[src/rtl/alu_defs_pkg.sv]
// Shared definitions for the EX-stage ALU with iterative multiply/divide.
// Contents: aluop encodings, 5-bit aluctl codes, the M-op func7 pattern,
// FSM state type and small helpers that classify M ops by signedness.
package alu_defs;

  localparam logic [1:0] ALUOP_MEM = 2'b00;
  localparam logic [1:0] ALUOP_I   = 2'b01;
  localparam logic [1:0] ALUOP_R   = 2'b10;
  localparam logic [1:0] ALUOP_BR  = 2'b11;

  localparam logic [6:0] FUNC7_MD = 7'b0000001;

  // Bit 4 set marks an M op; the low three bits of an M op are its func3,
  // so bit 2 selects the divide group and bit 1 selects remainder.
  localparam logic [4:0] CTL_ADD    = 5'h00;
  localparam logic [4:0] CTL_SUB    = 5'h01;
  localparam logic [4:0] CTL_SLL    = 5'h02;
  localparam logic [4:0] CTL_SLT    = 5'h03;
  localparam logic [4:0] CTL_SLTU   = 5'h04;
  localparam logic [4:0] CTL_XOR    = 5'h05;
  localparam logic [4:0] CTL_SRL    = 5'h06;
  localparam logic [4:0] CTL_SRA    = 5'h07;
  localparam logic [4:0] CTL_OR     = 5'h08;
  localparam logic [4:0] CTL_AND    = 5'h09;
  localparam logic [4:0] CTL_MUL    = 5'h10;
  localparam logic [4:0] CTL_MULH   = 5'h11;
  localparam logic [4:0] CTL_MULHSU = 5'h12;
  localparam logic [4:0] CTL_MULHU  = 5'h13;
  localparam logic [4:0] CTL_DIV    = 5'h14;
  localparam logic [4:0] CTL_DIVU   = 5'h15;
  localparam logic [4:0] CTL_REM    = 5'h16;
  localparam logic [4:0] CTL_REMU   = 5'h17;

  typedef enum logic {
    ST_IDLE = 1'b0,
    ST_CALC = 1'b1
  } state_t;

  function automatic logic op_signed_a(input logic [4:0] ctl);
    return (ctl == CTL_MULH) || (ctl == CTL_MULHSU) ||
           (ctl == CTL_DIV)  || (ctl == CTL_REM);
  endfunction

  function automatic logic op_signed_b(input logic [4:0] ctl);
    return (ctl == CTL_MULH) || (ctl == CTL_DIV) || (ctl == CTL_REM);
  endfunction

endpackage

[src/rtl/alu_md_iter.sv]
// Iterative multiply/divide datapath, one bit per cycle for XLEN cycles.
// Ports:
//   clk, rst       clock, synchronous active-high reset (aborts any run)
//   start          load operands and begin a run (op must be an M op)
//   op             aluctl code of the M op
//   src_a, src_b   operands, sampled on start
//   done           high during the last iteration cycle
//   result         final signed-corrected result; valid while done=1
// Multiply: shift-add on magnitudes into {acc_hi, acc_lo}.
// Divide:   restoring division on magnitudes; acc_hi = remainder,
//           acc_lo = dividend shifting out / quotient shifting in.
module alu_md_iter
  import alu_defs::*;
#(
  parameter int XLEN = 32
) (
  input  logic            clk,
  input  logic            rst,
  input  logic            start,
  input  logic [4:0]      op,
  input  logic [XLEN-1:0] src_a,
  input  logic [XLEN-1:0] src_b,
  output logic            done,
  output logic [XLEN-1:0] result
);

  localparam int CW = $clog2(XLEN) + 1;
  localparam logic [CW-1:0] CNT_INIT = CW'(XLEN);

  logic [CW-1:0]     cnt;
  logic [XLEN-1:0]   acc_hi, acc_lo, m_opnd;
  logic [4:0]        op_q;
  logic              neg_q, neg_r;

  logic              neg_a, neg_b;
  logic [XLEN-1:0]   mag_a, mag_b;

  logic [XLEN:0]     sum, rs;
  logic              ge;
  logic [XLEN-1:0]   diff, hi_nx, lo_nx;
  logic [2*XLEN-1:0] prod, prod_fix;
  logic [XLEN-1:0]   quo, rmd;

  always_comb begin
    neg_a = op_signed_a(op) && src_a[XLEN-1];
    neg_b = op_signed_b(op) && src_b[XLEN-1];
    mag_a = neg_a ? -src_a : src_a;
    mag_b = neg_b ? -src_b : src_b;
  end

  always_comb begin
    sum  = {1'b0, acc_hi} + (acc_lo[0] ? {1'b0, m_opnd} : {(XLEN+1){1'b0}});
    rs   = {acc_hi, acc_lo[XLEN-1]};
    ge   = (rs >= {1'b0, m_opnd});
    // When ge the true difference is below m_opnd, so XLEN bits suffice.
    diff = rs[XLEN-1:0] - m_opnd;
    if (op_q[2]) begin
      hi_nx = ge ? diff : rs[XLEN-1:0];
      lo_nx = {acc_lo[XLEN-2:0], ge};
    end else begin
      hi_nx = sum[XLEN:1];
      lo_nx = {sum[0], acc_lo[XLEN-1:1]};
    end
  end

  // Result is formed from the next-state values so the top can register
  // it on the same edge as the final iteration.
  always_comb begin
    prod     = {hi_nx, lo_nx};
    prod_fix = neg_q ? -prod : prod;
    quo      = neg_q ? -lo_nx : lo_nx;
    rmd      = neg_r ? -hi_nx : hi_nx;
    case (op_q)
      CTL_MUL:                          result = prod_fix[XLEN-1:0];
      CTL_MULH, CTL_MULHSU, CTL_MULHU:  result = prod_fix[2*XLEN-1:XLEN];
      CTL_DIV, CTL_DIVU:                result = quo;
      default:                          result = rmd;
    endcase
  end

  assign done = (cnt == CW'(1));

  always_ff @(posedge clk) begin
    if (rst) begin
      cnt    <= '0;
      acc_hi <= '0;
      acc_lo <= '0;
      m_opnd <= '0;
      op_q   <= CTL_MUL;
      neg_q  <= 1'b0;
      neg_r  <= 1'b0;
    end else if (start) begin
      cnt    <= CNT_INIT;
      acc_hi <= '0;
      acc_lo <= mag_a;
      m_opnd <= mag_b;
      op_q   <= op;
      neg_q  <= neg_a ^ neg_b;
      neg_r  <= neg_a;
    end else if (cnt != '0) begin
      cnt    <= cnt - CW'(1);
      acc_hi <= hi_nx;
      acc_lo <= lo_nx;
    end
  end

endmodule

[src/rtl/alu_exec_md.sv]
// EX-stage ALU: decodes aluop/func3/func7, executes single-cycle ops and
// fast M cases in one cycle, and hands other M ops to alu_md_iter.
// Ports:
//   clk, rst              clock, synchronous active-high reset
//   in_valid / in_ready   operation handshake from ID/EX
//   aluop, func3, func7   decode inputs
//   src_a, src_b          operands (src_b may be an immediate)
//   out_valid / out_ready result handshake to EX/MEM
//   result, zero          registered result and result==0 flag
//   busy                  iterative M op in progress
//
// state   | meaning
// --------+-----------------------------------------------
// ST_IDLE | ready for a new op (unless output is blocked)
// ST_CALC | alu_md_iter running; inputs ignored
module alu_exec_md
  import alu_defs::*;
#(
  parameter int XLEN  = 32,
  parameter int MD_EN = 1
) (
  input  logic            clk,
  input  logic            rst,
  input  logic            in_valid,
  output logic            in_ready,
  input  logic [1:0]      aluop,
  input  logic [2:0]      func3,
  input  logic [6:0]      func7,
  input  logic [XLEN-1:0] src_a,
  input  logic [XLEN-1:0] src_b,
  output logic            out_valid,
  input  logic            out_ready,
  output logic [XLEN-1:0] result,
  output logic            zero,
  output logic            busy
);

  localparam int SHW = $clog2(XLEN);

  state_t          state, state_nx;
  logic [4:0]      ctl;
  logic            is_md;
  logic [SHW-1:0]  shamt;
  logic [XLEN-1:0] alu_res, imm_res, iter_res;
  logic            need_iter, iter_done;
  logic            a_zero, b_zero, b_ones, a_min, ovf;
  logic            accept, start_iter;

  always_comb begin
    is_md = (MD_EN != 0) && (aluop == ALUOP_R) && (func7 == FUNC7_MD);
    ctl   = CTL_ADD;
    case (aluop)
      ALUOP_I, ALUOP_R: begin
        if (is_md) begin
          ctl = {2'b10, func3};
        end else begin
          case (func3)
            3'b000:  ctl = (aluop == ALUOP_R && func7[5]) ? CTL_SUB : CTL_ADD;
            3'b001:  ctl = CTL_SLL;
            3'b010:  ctl = CTL_SLT;
            3'b011:  ctl = CTL_SLTU;
            3'b100:  ctl = CTL_XOR;
            3'b101:  ctl = func7[5] ? CTL_SRA : CTL_SRL;
            3'b110:  ctl = CTL_OR;
            default: ctl = CTL_AND;
          endcase
        end
      end
      ALUOP_BR: begin
        if (func3[2] & func3[1])      ctl = CTL_SLTU;
        else if (func3[2] ^ func3[1]) ctl = CTL_SLT;
        else                          ctl = CTL_SUB;
      end
      default: ctl = CTL_ADD;
    endcase
  end

  always_comb begin
    shamt = src_b[SHW-1:0];
    case (ctl)
      CTL_ADD:  alu_res = src_a + src_b;
      CTL_SUB:  alu_res = src_a - src_b;
      CTL_SLL:  alu_res = src_a << shamt;
      CTL_SLT:  alu_res = {{(XLEN-1){1'b0}}, ($signed(src_a) < $signed(src_b))};
      CTL_SLTU: alu_res = {{(XLEN-1){1'b0}}, (src_a < src_b)};
      CTL_XOR:  alu_res = src_a ^ src_b;
      CTL_SRL:  alu_res = src_a >> shamt;
      CTL_SRA:  alu_res = $unsigned($signed(src_a) >>> shamt);
      CTL_OR:   alu_res = src_a | src_b;
      CTL_AND:  alu_res = src_a & src_b;
      default:  alu_res = '0;
    endcase
  end

  // M cases with a closed-form answer skip the iterative unit.
  always_comb begin
    a_zero    = (src_a == '0);
    b_zero    = (src_b == '0);
    b_ones    = &src_b;
    a_min     = (src_a == {1'b1, {(XLEN-1){1'b0}}});
    ovf       = a_min && b_ones;
    need_iter = 1'b0;
    imm_res   = alu_res;
    case (ctl)
      CTL_MUL, CTL_MULH, CTL_MULHSU, CTL_MULHU: begin
        imm_res   = '0;
        need_iter = !(a_zero || b_zero);
      end
      CTL_DIV: begin
        if (b_zero)   imm_res = '1;
        else if (ovf) imm_res = src_a;
        else          need_iter = 1'b1;
      end
      CTL_DIVU: begin
        if (b_zero) imm_res = '1;
        else        need_iter = 1'b1;
      end
      CTL_REM: begin
        if (b_zero)   imm_res = src_a;
        else if (ovf) imm_res = '0;
        else          need_iter = 1'b1;
      end
      CTL_REMU: begin
        if (b_zero) imm_res = src_a;
        else        need_iter = 1'b1;
      end
      default: ;
    endcase
  end

  assign in_ready   = (state == ST_IDLE) && !(out_valid && !out_ready);
  assign accept     = in_valid && in_ready;
  assign start_iter = accept && need_iter;
  assign busy       = (state == ST_CALC);

  alu_md_iter #(.XLEN(XLEN)) u_iter (
    .clk    (clk),
    .rst    (rst),
    .start  (start_iter),
    .op     (ctl),
    .src_a  (src_a),
    .src_b  (src_b),
    .done   (iter_done),
    .result (iter_res)
  );

  always_ff @(posedge clk) begin
    if (rst) state <= ST_IDLE;
    else     state <= state_nx;
  end

  always_comb begin
    state_nx = state;
    case (state)
      ST_IDLE: if (start_iter) state_nx = ST_CALC;
      ST_CALC: if (iter_done)  state_nx = ST_IDLE;
      default: state_nx = ST_IDLE;
    endcase
  end

  always_ff @(posedge clk) begin
    if (rst) begin
      out_valid <= 1'b0;
      result    <= '0;
      zero      <= 1'b0;
    end else begin
      if (out_valid && out_ready) out_valid <= 1'b0;
      if (accept && !need_iter) begin
        out_valid <= 1'b1;
        result    <= imm_res;
        zero      <= (imm_res == '0);
      end else if (state == ST_CALC && iter_done) begin
        out_valid <= 1'b1;
        result    <= iter_res;
        zero      <= (iter_res == '0);
      end
    end
  end

endmodule

[config.mk]
export PLATFORM = ihp-sg13g2
export DESIGN_NAME = alu_exec_md
export DESIGN_NICKNAME = d
export VERILOG_FILES = /design/src/rtl/alu_defs_pkg.sv /design/src/rtl/alu_md_iter.sv /design/src/rtl/alu_exec_md.sv
export SDC_FILE = /design/constraint.sdc
export NUM_CORES = 1
export LEC_CHECK = 0
export ABC_AREA = 1
export BUFFER_PORTS_ARGS = -buffer_cell sg13g2_buf_4
export CAP_MARGIN = 40
export CORE_MARGIN = 24
export CORE_UTILIZATION = 45
export CTS_CLUSTER_SIZE = 6
export DETAILED_ROUTE_END_ITERATION = 6
export SLEW_MARGIN = 20
export SYNTH_ARGS = -nofsm -noshare
export SYNTH_HDL_FRONTEND = slang
export SYNTH_HIERARCHICAL = 1
export SYNTH_SLANG_ARGS = --single-unit
[constraint.sdc]
create_clock -name clk -period 9.5 [get_ports clk]
set_input_delay 2.375 -clock clk [delete_from_list [all_inputs] [get_ports clk]]
set_output_delay 2.375 -clock clk [all_outputs]
set_load 0.01 [all_outputs]
== Word level (Yosys, flattened, before mapping) ==
Index checks and enable logic that the tools add are counted.

* Logic and storage cells: 153
* Output and inout port bits: 36
* Input bits: 80
* Bits in registers: 144

* Multiplexer cells: 43
* Magnitude comparators: 3
* Reductions and logical operators: 40
* Equal/unequal tests: 35
* Shift operators: 3
* Bitwise logic cells: 7
* Add/subtract/negate cells: 10

{| class="wikitable"
|+ Operators with widths
! cell !! number
|-
| 2-to-1 mux 32 bit || 18
|-
| case mux 32 bit (10 select lines) || 1
|-
| case mux 32 bit (5 select lines) || 1
|-
| zero test 32 bit || 4
|-
| negation 32 bit || 4
|-
| case mux 32 bit (3 select lines) || 1
|-
| equality test 5 bit (second input constant) || 14
|-
| less-than comparator 32 bit || 2
|-
| 2-to-1 mux 64 bit || 1
|-
| negation 64 bit || 1
|-
| subtractor 32 bit || 2
|-
| adder 32 x 33 -> 33 bit || 1
|-
| >= comparator 33 x 32 -> 1 bit || 1
|-
| adder 32 bit || 1
|-
| bitwise AND 32 bit || 1
|-
| equality test 32 bit (second input constant) || 1
|-
| OR 32 bit || 1
|-
| AND reduction 32 bit || 1
|-
| << shifter 32 x 5 -> 32 bit || 1
|-
| >> shifter 32 x 5 -> 32 bit || 1
|-
| >>> shifter 32 x 5 -> 32 bit || 1
|-
| XOR 32 bit || 1
|-
| case mux 4 bit (7 select lines) || 1
|-
| equality test 5 x 3 -> 1 bit (second input constant) || 4
|-
| 33 further kinds || 76
|}

== Logic depth before layout (Yosys ltp) ==
Gate-level depths: netlist (run 1).

* Word-level depth: 13
* Depth in mapped cells: 55

== Hierarchy ==
The synthesis (run 1) kept the hierarchy.

{| class="wikitable"
|+ By module, submodules not included
! module !! area an instance (um^2) !! times used !! cells an instance !! seq. area each (um^2)
|-
| alu_md_iter || 23531.8 || 1 || 2138 || 5339.8
|-
| alu_exec_md || 18262.2 || 1 || 1910 || 1714.6
|}

== Worst setup path after synthesis (run 1) ==
Ideal clock, no wire load.

* Path type: in2reg
* Start: input port src_b[0]
* End: register u_iter.m_opnd[31]
* Path slack: 4.393 ns
* Path buffers: 2
* Required time: 9.374 ns
* Stages: 27
* Arrival: 4.981 ns
* Path through: buf_8 -> nor2_1 -> nand3_1 -> nor2_2 -> inv_1 -> nor3_1 -> nand3b_1 -> nor2_2 -> inv_1 -> nor3_1 -> nand2_1 -> nor2_2 -> inv_1 -> nor2_2 -> inv_1 -> nor3_1 -> nand3_1 -> buf_4 -> nor3_2 -> nand2_1 -> nor3_1 -> nand2b_2 -> nor3_2 -> nand3_1 -> o21ai_1 -> nand3_1 -> o21ai_1

* Word-level cells in the longest chain between the ends: 6

{| class="wikitable"
|+ Ends and longest elaborated chain
! what !! line !! RTL
|-
| start: declaration || alu_exec_md.sv:30 || <nowiki>input logic [XLEN-1:0] src_b,</nowiki>
|-
| parallel branches: the longest is 6 deep, another holds negation 32 bit || -- ||
|-
| end signal: assignment || alu_md_iter.sv:96 || <nowiki>m_opnd <= mag_b;</nowiki>
|-
| end: declaration || alu_md_iter.sv:31 || <nowiki>logic [XLEN-1:0] acc_hi, acc_lo, m_opnd;</nowiki>
|}

Several ways; the timed one is not identified.
A chain may end at the register's enable or synchronous reset.

== Final worst setup path (run 1) ==
* Start: input port src_b[2]
* End: register u_iter.m_opnd[30]

Same word-level chain as after synthesis.

==> impl_metrics.toml, run 1 <==
[status]
status = "finished with violations"
violations = "fanout limit"

[sta]
rsz0062_at_grt = "false"
drv_fanout = 1
setup-violations-final = 0
setup_tns_ps = 0
max_freq_mhz = 170
slew_headroom_pct = 77.9
fin_skew_ps = 12.8
finalCritPeriodShare_pct = 61.8
hold_violations = 0
worstMarginPinSlew_ps = 555
period_needed_ps = 5870
postLayoutSetupSlackWorst_ps = 3630
slew_violations = 0
holdWs_ps = 267

[critical_path]
startpoint = "src_b[2]"
crit_end = "u_iter/m_opnd[30]"
end_kind = "flip-flop"
r2r_start = "u_iter/acc_lo[31]"
rrSetupSlack_ps = 3730
timing.rr.end = "zero"
crit_type = "in -> reg"
cp.arrival_ps = 6020
cp_max_fo = 8
worstPathRequired_ps = 9650
r2r_cells = 49
cp-start-kind = "input pin"

[route]
route.vias.total = 28700
drtIter0Drc = 2698
wl_per_cell_um = 29.8
viasPerCell = 6.61
wl_um = 129000
drtPass1Iterations = 5
drc = 0
ant_nets = 0

[synth]
synth_seq_cells = 144
ys_dominant_reg_cell = "dfrbpq_1"
syn_area_per_cell_um2 = 10.3
synth_cell_types = 41
yosysSeqAreaShare_pct = 16.9
yosys_warnings = 4
syn_area_um2 = 41800
netlist_instances = 4048

[pwr]
p_seq_share_pct = 26.6
p_switching_mw = 1.51
ir_drop_mv = 2.94
p_total_mw = 3.77
leakagePower_nw = 3000
internal_power_mw = 2.25
p_sw_share_pct = 40.1
power_density_nw_per_um2 = 83.1
p_clk_share_pct = 27.6
p_comb_share_pct = 45.8

[final_layout]
area_delta_synth_final_pct = 8.44
final_cell_mix = "nand2_1 (652), o21ai_1 (485), a21oi_1 (464)"
fin_cells = 4341
n_fill_cell = 5896
post-route-util_pct = 49.9
design_area_um2 = 45300
multi_input_area_um2 = 28500
drive_gt1_share_pct = 9.42
final-seq-area_um2 = 7050
final_common_cell = "nand2_1"
diodes = 0
fin_nets = 4407

[cts]
cts.htree.levels = 5
clk_pin_slew_ps = 20
cts_setup_buffers = 0
cts_tree = "built"
cts-root-buf = "buf_16"
numCtsBuffers = 49
clk_path_buf_depth = 3
post_cts_resized = 0
clk_latency_ps = 300
cts_sinks = 144
postCtsHoldBufs = 0

[placement]
placed_area_um2 = 43000
place_congestion = 0.627
portBuffers = 115
place_worst_setup_slack_ps = 3490
dp_cells = 4276
dp_hpwl_um = 109000

[flow_run]
drv_cap = 0

[grt]
grtUsageTotal_pct = 13.3
first_global_vias = 26700
grt_max_degree = 17
antenna_found_initial = 0
grt_pass1_wl_um = 191000
gr-total-overflow = 0

[floorplan]
ioPinCount = 116
die_height_um = 353
fp.dieW_um = 353
rows = 79
initial_core_util_pct = 46.0
tap_cells = 0
die_area_um2 = 124000
core_area_um2 = 90900

[min_path]
hold_path.class = "reg -> reg"
[state kept, by name (all words and copies together) (netlist names), 5 cells and up]
register       cells
result            32
u_iter/acc_hi     32
u_iter/acc_lo     32
u_iter/cnt         6
u_iter/m_opnd     32
u_iter/op_q        5
[power groups by stage]
stage / clock (mW) / combinational, mW / sequential [mW]
5_1_grt: 1.07 / 1.91 / 1.01
6_report: 1.04 / 1.73 / 1.00
3_5_place_dp: 0 / 1.69 / 1.01
3_3_place_gp: 0 / 1.67 / 1.01
2_1_floorplan: 0 / 1.35 / 0.979
4_1_cts: 1.04 / 1.70 / 1.00
[kinds of logic (layout without fill, tap and decap cells)]
family	Yosys count	count (layout)	synth area share, %
and+or+nand+nor	1880	1880	38.0
AOI/OAI and AO/OA	1097	1097	25.0
buffers and inverters	784	935	15.0
DFF	144	144	16.9
xor gates and xnor gates	113	113	3.92
muxes	28	28	1.22
other	2	144	0.0347
[metal layers]
layer,wire length (um),up-vias,share of wire [%],global-route usage (%)
Metal5,1080,-,0.84,0.210
Metal4,14400,78,11,1.62
Metal3,56100,1606,43,20.8
Metal2,57700,13200,45,31.9
Metal1,-,13800,-,-
[worst max-delay path, cell delays in order]
cell	delay [ps]
buf_4	70
buf_1	170
buf_1	180
inv_1	90
nand3_1	150
nor2_2	110
inv_1	50
nor3_1	190
nand3b_1	200
nor2_2	200
inv_1	60
nor3_1	160
nand2_1	140
nor2_2	80
inv_1	50
nor2_2	70
inv_1	50
nor3_1	190
nand3_1	230
nor3_2	150
nand2_1	160
nor3_1	170
nand2b_2	100
nor3_2	160
nand3_1	160
nand3_1	90
nand3b_1	130
o21ai_1	70
[worst min path at each step]
stage	cells after the start	endpoint	from	slack, ps
2_1_floorplan	1	u_iter/cnt[0]	u_iter/cnt[0]	250
3_3_place_gp	1	u_iter/cnt[0]	u_iter/cnt[0]	270
3_5_place_dp	1	u_iter/cnt[0]	u_iter/cnt[0]	260
4_1_cts	1	u_iter/cnt[0]	u_iter/cnt[0]	270
5_1_grt	1	u_iter/cnt[0]	u_iter/cnt[0]	280
6_report	1	u_iter/cnt[0]	u_iter/cnt[0]	270
[cell type report]
type / count / area share [%]
Multi-Input combinational cell: 3118 / 62.8
Sequential cell: 144 / 15.6
Timing Repair Buffer: 395 / 8.17
Inverter: 475 / 6.07
Clock buffer: 49 / 4.90
Tie cell: 144 / 2.31
Clock inverter: 16 / 0.192
[cells in the mapped netlist, types with 6 or more instances]
| cell | count | area share [%] |
|---|---|---|
| and3_1 | 7 | 0.21 |
| nor2b_1 | 56 | 1.2 |
| buf_1 | 198 | 3.4 |
| xnor2_1 | 95 | 3.3 |
| nor4_1 | 33 | 0.86 |
| nor2_1 | 410 | 7.1 |
| nor2b_2 | 6 | 0.18 |
| inv_1 | 425 | 5.5 |
| nand2b_1 | 103 | 2.2 |
| nand2_2 | 139 | 3.6 |
| inv_2 | 40 | 0.69 |
| buf_8 | 45 | 2.5 |
| nand2b_2 | 8 | 0.28 |
| a21oi_1 | 464 | 10 |
| inv_4 | 7 | 0.18 |
| nand3_1 | 246 | 5.3 |
| o21ai_1 | 485 | 11 |
| buf_2 | 35 | 0.76 |
| nand2_1 | 652 | 11 |
| or2_1 | 6 | 0.13 |
| buf_4 | 22 | 0.76 |
| nand4_1 | 39 | 1.0 |
| a21oi_2 | 12 | 0.42 |
| mux2_1 | 28 | 1.2 |
| and2_1 | 23 | 0.50 |
| dfrbpq_1 | 144 | 17 |
| nor2_2 | 23 | 0.60 |
| a21o_1 | 45 | 1.4 |
| a221oi_1 | 24 | 0.83 |
| buf_16 | 8 | 0.87 |
| nor3_2 | 6 | 0.23 |
| nand3b_1 | 46 | 1.4 |
| a22oi_1 | 67 | 1.7 |
| xor2_1 | 18 | 0.63 |
| nor3_1 | 73 | 1.6 |
(Power assumes the default switching activity.)
==> run 2, diff against run 1 <==
Clock period 9.5 ns to 6.05 ns, I/O delays scaled along.
==> impl_metrics.toml, run 2 (same netlist as run 1, synthesis figures left out) <==
[status]
status = "finished with violations"
violations = "DRC, fanout limit"

[critical_path]
r2r_start = "u_iter/acc_lo[31]"
cp-start-kind = "input pin"
slowest_delay_ps = 270
cpMaxStageDelayCell = "nand2_2"
worstPathRequired_ps = 6210
rrSetupSlack_ps = 1000
end_kind = "flip-flop"
crit_end = "result[5]"
cp.arrival_ps = 5390
r2r_cells = 54
timing.rr.end = "zero"
crit_type = "in -> reg"
cp_max_fo = 8
startpoint = "src_a[1]"
timing.critical_path.mode_cell = "nand2_2"

[sta]
slew_headroom_pct = 76.8
drv_fanout = 1
worstMarginPinSlew_ps = 583
fin_skew_ps = 5.48
hold_violations = 0
setup-violations-final = 0
slew_violations = 0
finalCritPeriodShare_pct = 86.3
setup_tns_ps = 0
max_freq_mhz = 191
period_needed_ps = 5220
rsz0062_at_grt = "false"

[placement]
place_congestion = 0.607
dp_hpwl_um = 112000
placed_area_um2 = 43000
portBuffers = 115

[floorplan]
ioPinCount = 116
die_area_um2 = 124000
die_height_um = 353
core_area_um2 = 90900
tap_cells = 0
fp.dieW_um = 353
initial_core_util_pct = 46.0
rows = 79

[cts]
cts_setup_buffers = 0
cts.htree.levels = 5
numCtsBuffers = 49
post_cts_resized = 0
cts_tree = "built"
clk_latency_ps = 300
clk_pin_slew_ps = 20
cts_sinks = 144
postCtsHoldBufs = 0
clk_path_buf_depth = 3
cts-root-buf = "buf_16"

[grt]
antenna_found_initial = 0
grt_max_degree = 17
metal2_usage_pct = 32.5
grtUsageTotal_pct = 13.5
first_global_vias = 26700
grt_pass1_wl_um = 193000
gr-total-overflow = 0
grtUsagemetal4_pct = 1.76
metal3_usage_pct = 21.1
busiest_layer = "Metal2"

[final_layout]
diodes = 0
drive_gt1_share_pct = 9.48
fin_nets = 4410
design_area_um2 = 45400
post-route-util_pct = 49.9
area_delta_synth_final_pct = 8.52
final_cell_mix = "nand2_1 (652), o21ai_1 (485), a21oi_1 (464)"
final_common_cell = "nand2_1"

[route]
drtPass1Iterations = 7
wl_um = 132000
drc = 1
wl_per_cell_um = 30.3
drtIter0Drc = 2667
viasPerCell = 6.69
ant_nets = 0
route.vias.total = 29100

[pwr]
leakagePower_nw = 3000
power_density_nw_per_um2 = 131
ir_drop_mv = 4.82

[min_path]
hold_path.class = "reg -> reg"

[flow_run]
drv_cap = 0
-- run 2: changes by cell type in the layout (fill, tap and decap cells not counted) --
cell | before | now
buf_4 | 115 | 116
buf_2 | 0 | 2
-- run 2: metrics by stage --
stage / setup slack, ps / total power, mW / hold slack, ps / cells
2_1_floorplan: 1810 / 3.66 / 245 / 4190
3_3_place_gp: 674 / 4.27 / 265 / 4279
3_5_place_dp: 649 / 4.27 / 269 / 4279
4_1_cts: 1000 / 5.90 / 275 / 4344
5_1_grt: 560 / 6.30 / 281 / 4344
6_report: 827 / 5.95 / 267 / 4344
-- run 2: routing by layer --
layer | wire length [um] | share of wire, %
Metal3 | 56600 | 43
Metal2 | 58200 | 44
Metal5 | 1050 | 0.80
Metal4 | 15800 | 12
-- run 2: power by group --
part	internal, mW	switching (mW)
Combinational	0.891	1.87
Clock	1.18	0.431
Sequential	1.48	0.0908
Total	3.55	2.40
-- run 2: cell type report --
class / count / area (um^2)
inverters: 475 / 2750
fillers: 5876 / 45500
clock inverters: 16 / 87.1
multi-input cells: 3118 / 28500
flip-flops and latches: 144 / 7050
clock buffers: 49 / 2220
repair buffers: 398 / 3730
tie cells: 144 / 1050
-- run 2: how the worst min path moves through the flow --
| stage | end | slack, ps | depth (start not counted) | start |
|---|---|---|---|---|
| after floorplan | u_iter/cnt[0] | 250 | 1 | u_iter/cnt[0] |
| after global placement | u_iter/cnt[0] | 270 | 1 | u_iter/cnt[0] |
| after detailed placement | u_iter/cnt[0] | 270 | 1 | u_iter/cnt[0] |
| after CTS | u_iter/cnt[0] | 270 | 1 | u_iter/cnt[0] |
| after global routing | u_iter/cnt[0] | 280 | 1 | u_iter/cnt[0] |
| final | u_iter/cnt[0] | 270 | 1 | u_iter/cnt[0] |
-- run 2: worst max-delay path, delay by kind of cell --
kind                      cells  cell delay, ps
AOI/OAI and AO/OA             2             240
and+or+nand+nor              36            2890
xor gates and xnor gates      1             240
buffers and inverters         4             480
==> run 3, diff against run 2 <==
Settings changed: CORE_MARGIN 24 to 17.
==> impl_metrics.toml, run 3 (same netlist as run 1, synthesis figures left out) <==
[cts]
clk_path_buf_depth = 3
cts.htree.levels = 5
cts_setup_buffers = 0
cts_tree = "built"
clk_pin_slew_ps = 20
postCtsHoldBufs = 0
cts_sinks = 144
clk_latency_ps = 310
post_cts_resized = 0
cts-root-buf = "buf_16"
numCtsBuffers = 49

[final_layout]
diodes = 0
fin_nets = 4415
n_fill_cell = 5962
drive_gt1_share_pct = 9.52
fin_cells = 4349
final_common_cell = "nand2_1"
final_cell_mix = "nand2_1 (652), o21ai_1 (485), a21oi_1 (464)"
area_delta_synth_final_pct = 8.60

[grt]
grt_max_degree = 17
first_global_vias = 26800
grt_pass1_wl_um = 196000
gr-total-overflow = 0
antenna_found_initial = 0
grtUsageTotal_pct = 14.8

[placement]
dp_hpwl_um = 113000
place_congestion = 0.640
place_worst_setup_slack_ps = 612
portBuffers = 115
dp_cells = 4284

[critical_path]
end_kind = "flip-flop"
slowest_delay_ps = 280
cp.arrival_ps = 5400
cp-start-kind = "input pin"
worstPathRequired_ps = 6230
cpMaxStageDelayCell = "xnor2_1"
crit_type = "in -> reg"
timing.critical_path.mode_cell = "nand2_2"
cp_max_fo = 8

[floorplan]
tap_cells = 0
initial_core_util_pct = 45.4
ioPinCount = 116
core_area_um2 = 92000
die_height_um = 339
fp.dieW_um = 339
die_area_um2 = 115000
rows = 80

[pwr]
power_density_nw_per_um2 = 132
p_total_mw = 6.01
leakagePower_nw = 3070
ir_drop_mv = 7.79

[status]
violations = "fanout limit"
status = "finished with violations"

[sta]
slew_headroom_pct = 72.6
drv_fanout = 1
hold_violations = 0
worstMarginPinSlew_ps = 688
fin_skew_ps = 12.2
slew_violations = 0
period_needed_ps = 5230
setup_tns_ps = 0
setup-violations-final = 0
finalCritPeriodShare_pct = 86.4
rsz0062_at_grt = "false"
max_freq_mhz = 191
postLayoutSetupSlackWorst_ps = 823

[flow_run]
drv_cap = 0

[route]
wl_um = 134000
drc = 0
wl_per_cell_um = 30.8
drtPass1Iterations = 5
viasPerCell = 6.74
drtIter0Drc = 2797
route.vias.total = 29300
ant_nets = 0

[min_path]
hold_path.class = "reg -> reg"
==> run 3: worst paths after layout <==
kind	from	endpoint	slack [ps]	cells after the start
max	src_b[1]	result[5]	820	43
min	u_iter/cnt[0]	u_iter/cnt[0]	270	1
max reg2reg	u_iter/acc_hi[0]	zero	860	50
min reg2reg	u_iter/cnt[0]	u_iter/cnt[0]	270	1
==> run 3: critical path, delay by kind of cell <==
kind	cells	cell delay (ps)
and+or+nand+nor	36	2840
buffers and inverters	4	540
xor gates and xnor gates	1	280
AOI/OAI and AO/OA	2	200
==> run 3: through the flow <==
stage               area, um^2  util, %  hold slack [ps]
floorplan                42800        -              245
global placement         43100     46.8              262
detailed placement       43100     46.8              265
CTS                      45400     49.3              272
global route             45400     49.3              295
finish                   45400     49.3              270
==> run 3: report_power, final <==
part	total (mW)	switching, mW	internal (mW)
sequential	1.58	0.103	1.48
clock	1.62	0.441	1.18
combinational	2.80	1.91	0.890
total	6.01	2.46	3.55
==> run 3: layout make-up <==
cell class | count | area [um^2] | area share [%]
Tie cell | 144 | 1050 | 2.30
Timing Repair Buffer | 403 | 3770 | 8.30
Clock buffer | 49 | 2220 | 4.90
Clock inverter | 16 | 87.1 | 0.192
Multi-Input combinational cell | 3118 | 28500 | 62.7
Sequential cell | 144 | 7050 | 15.5
Inverter | 475 | 2750 | 6.06
==> run 3: metal layers <==
| layer | GRT usage [%] | wire (um) | vias to the layer above |
|---|---|---|---|
| Metal1 | - | - | 13800 |
| Metal2 | 35.1 | 58000 | 13600 |
| Metal3 | 23.3 | 58900 | 1798 |
| Metal4 | 2.10 | 16400 | 91 |
| Metal5 | 0.0559 | 716 | - |
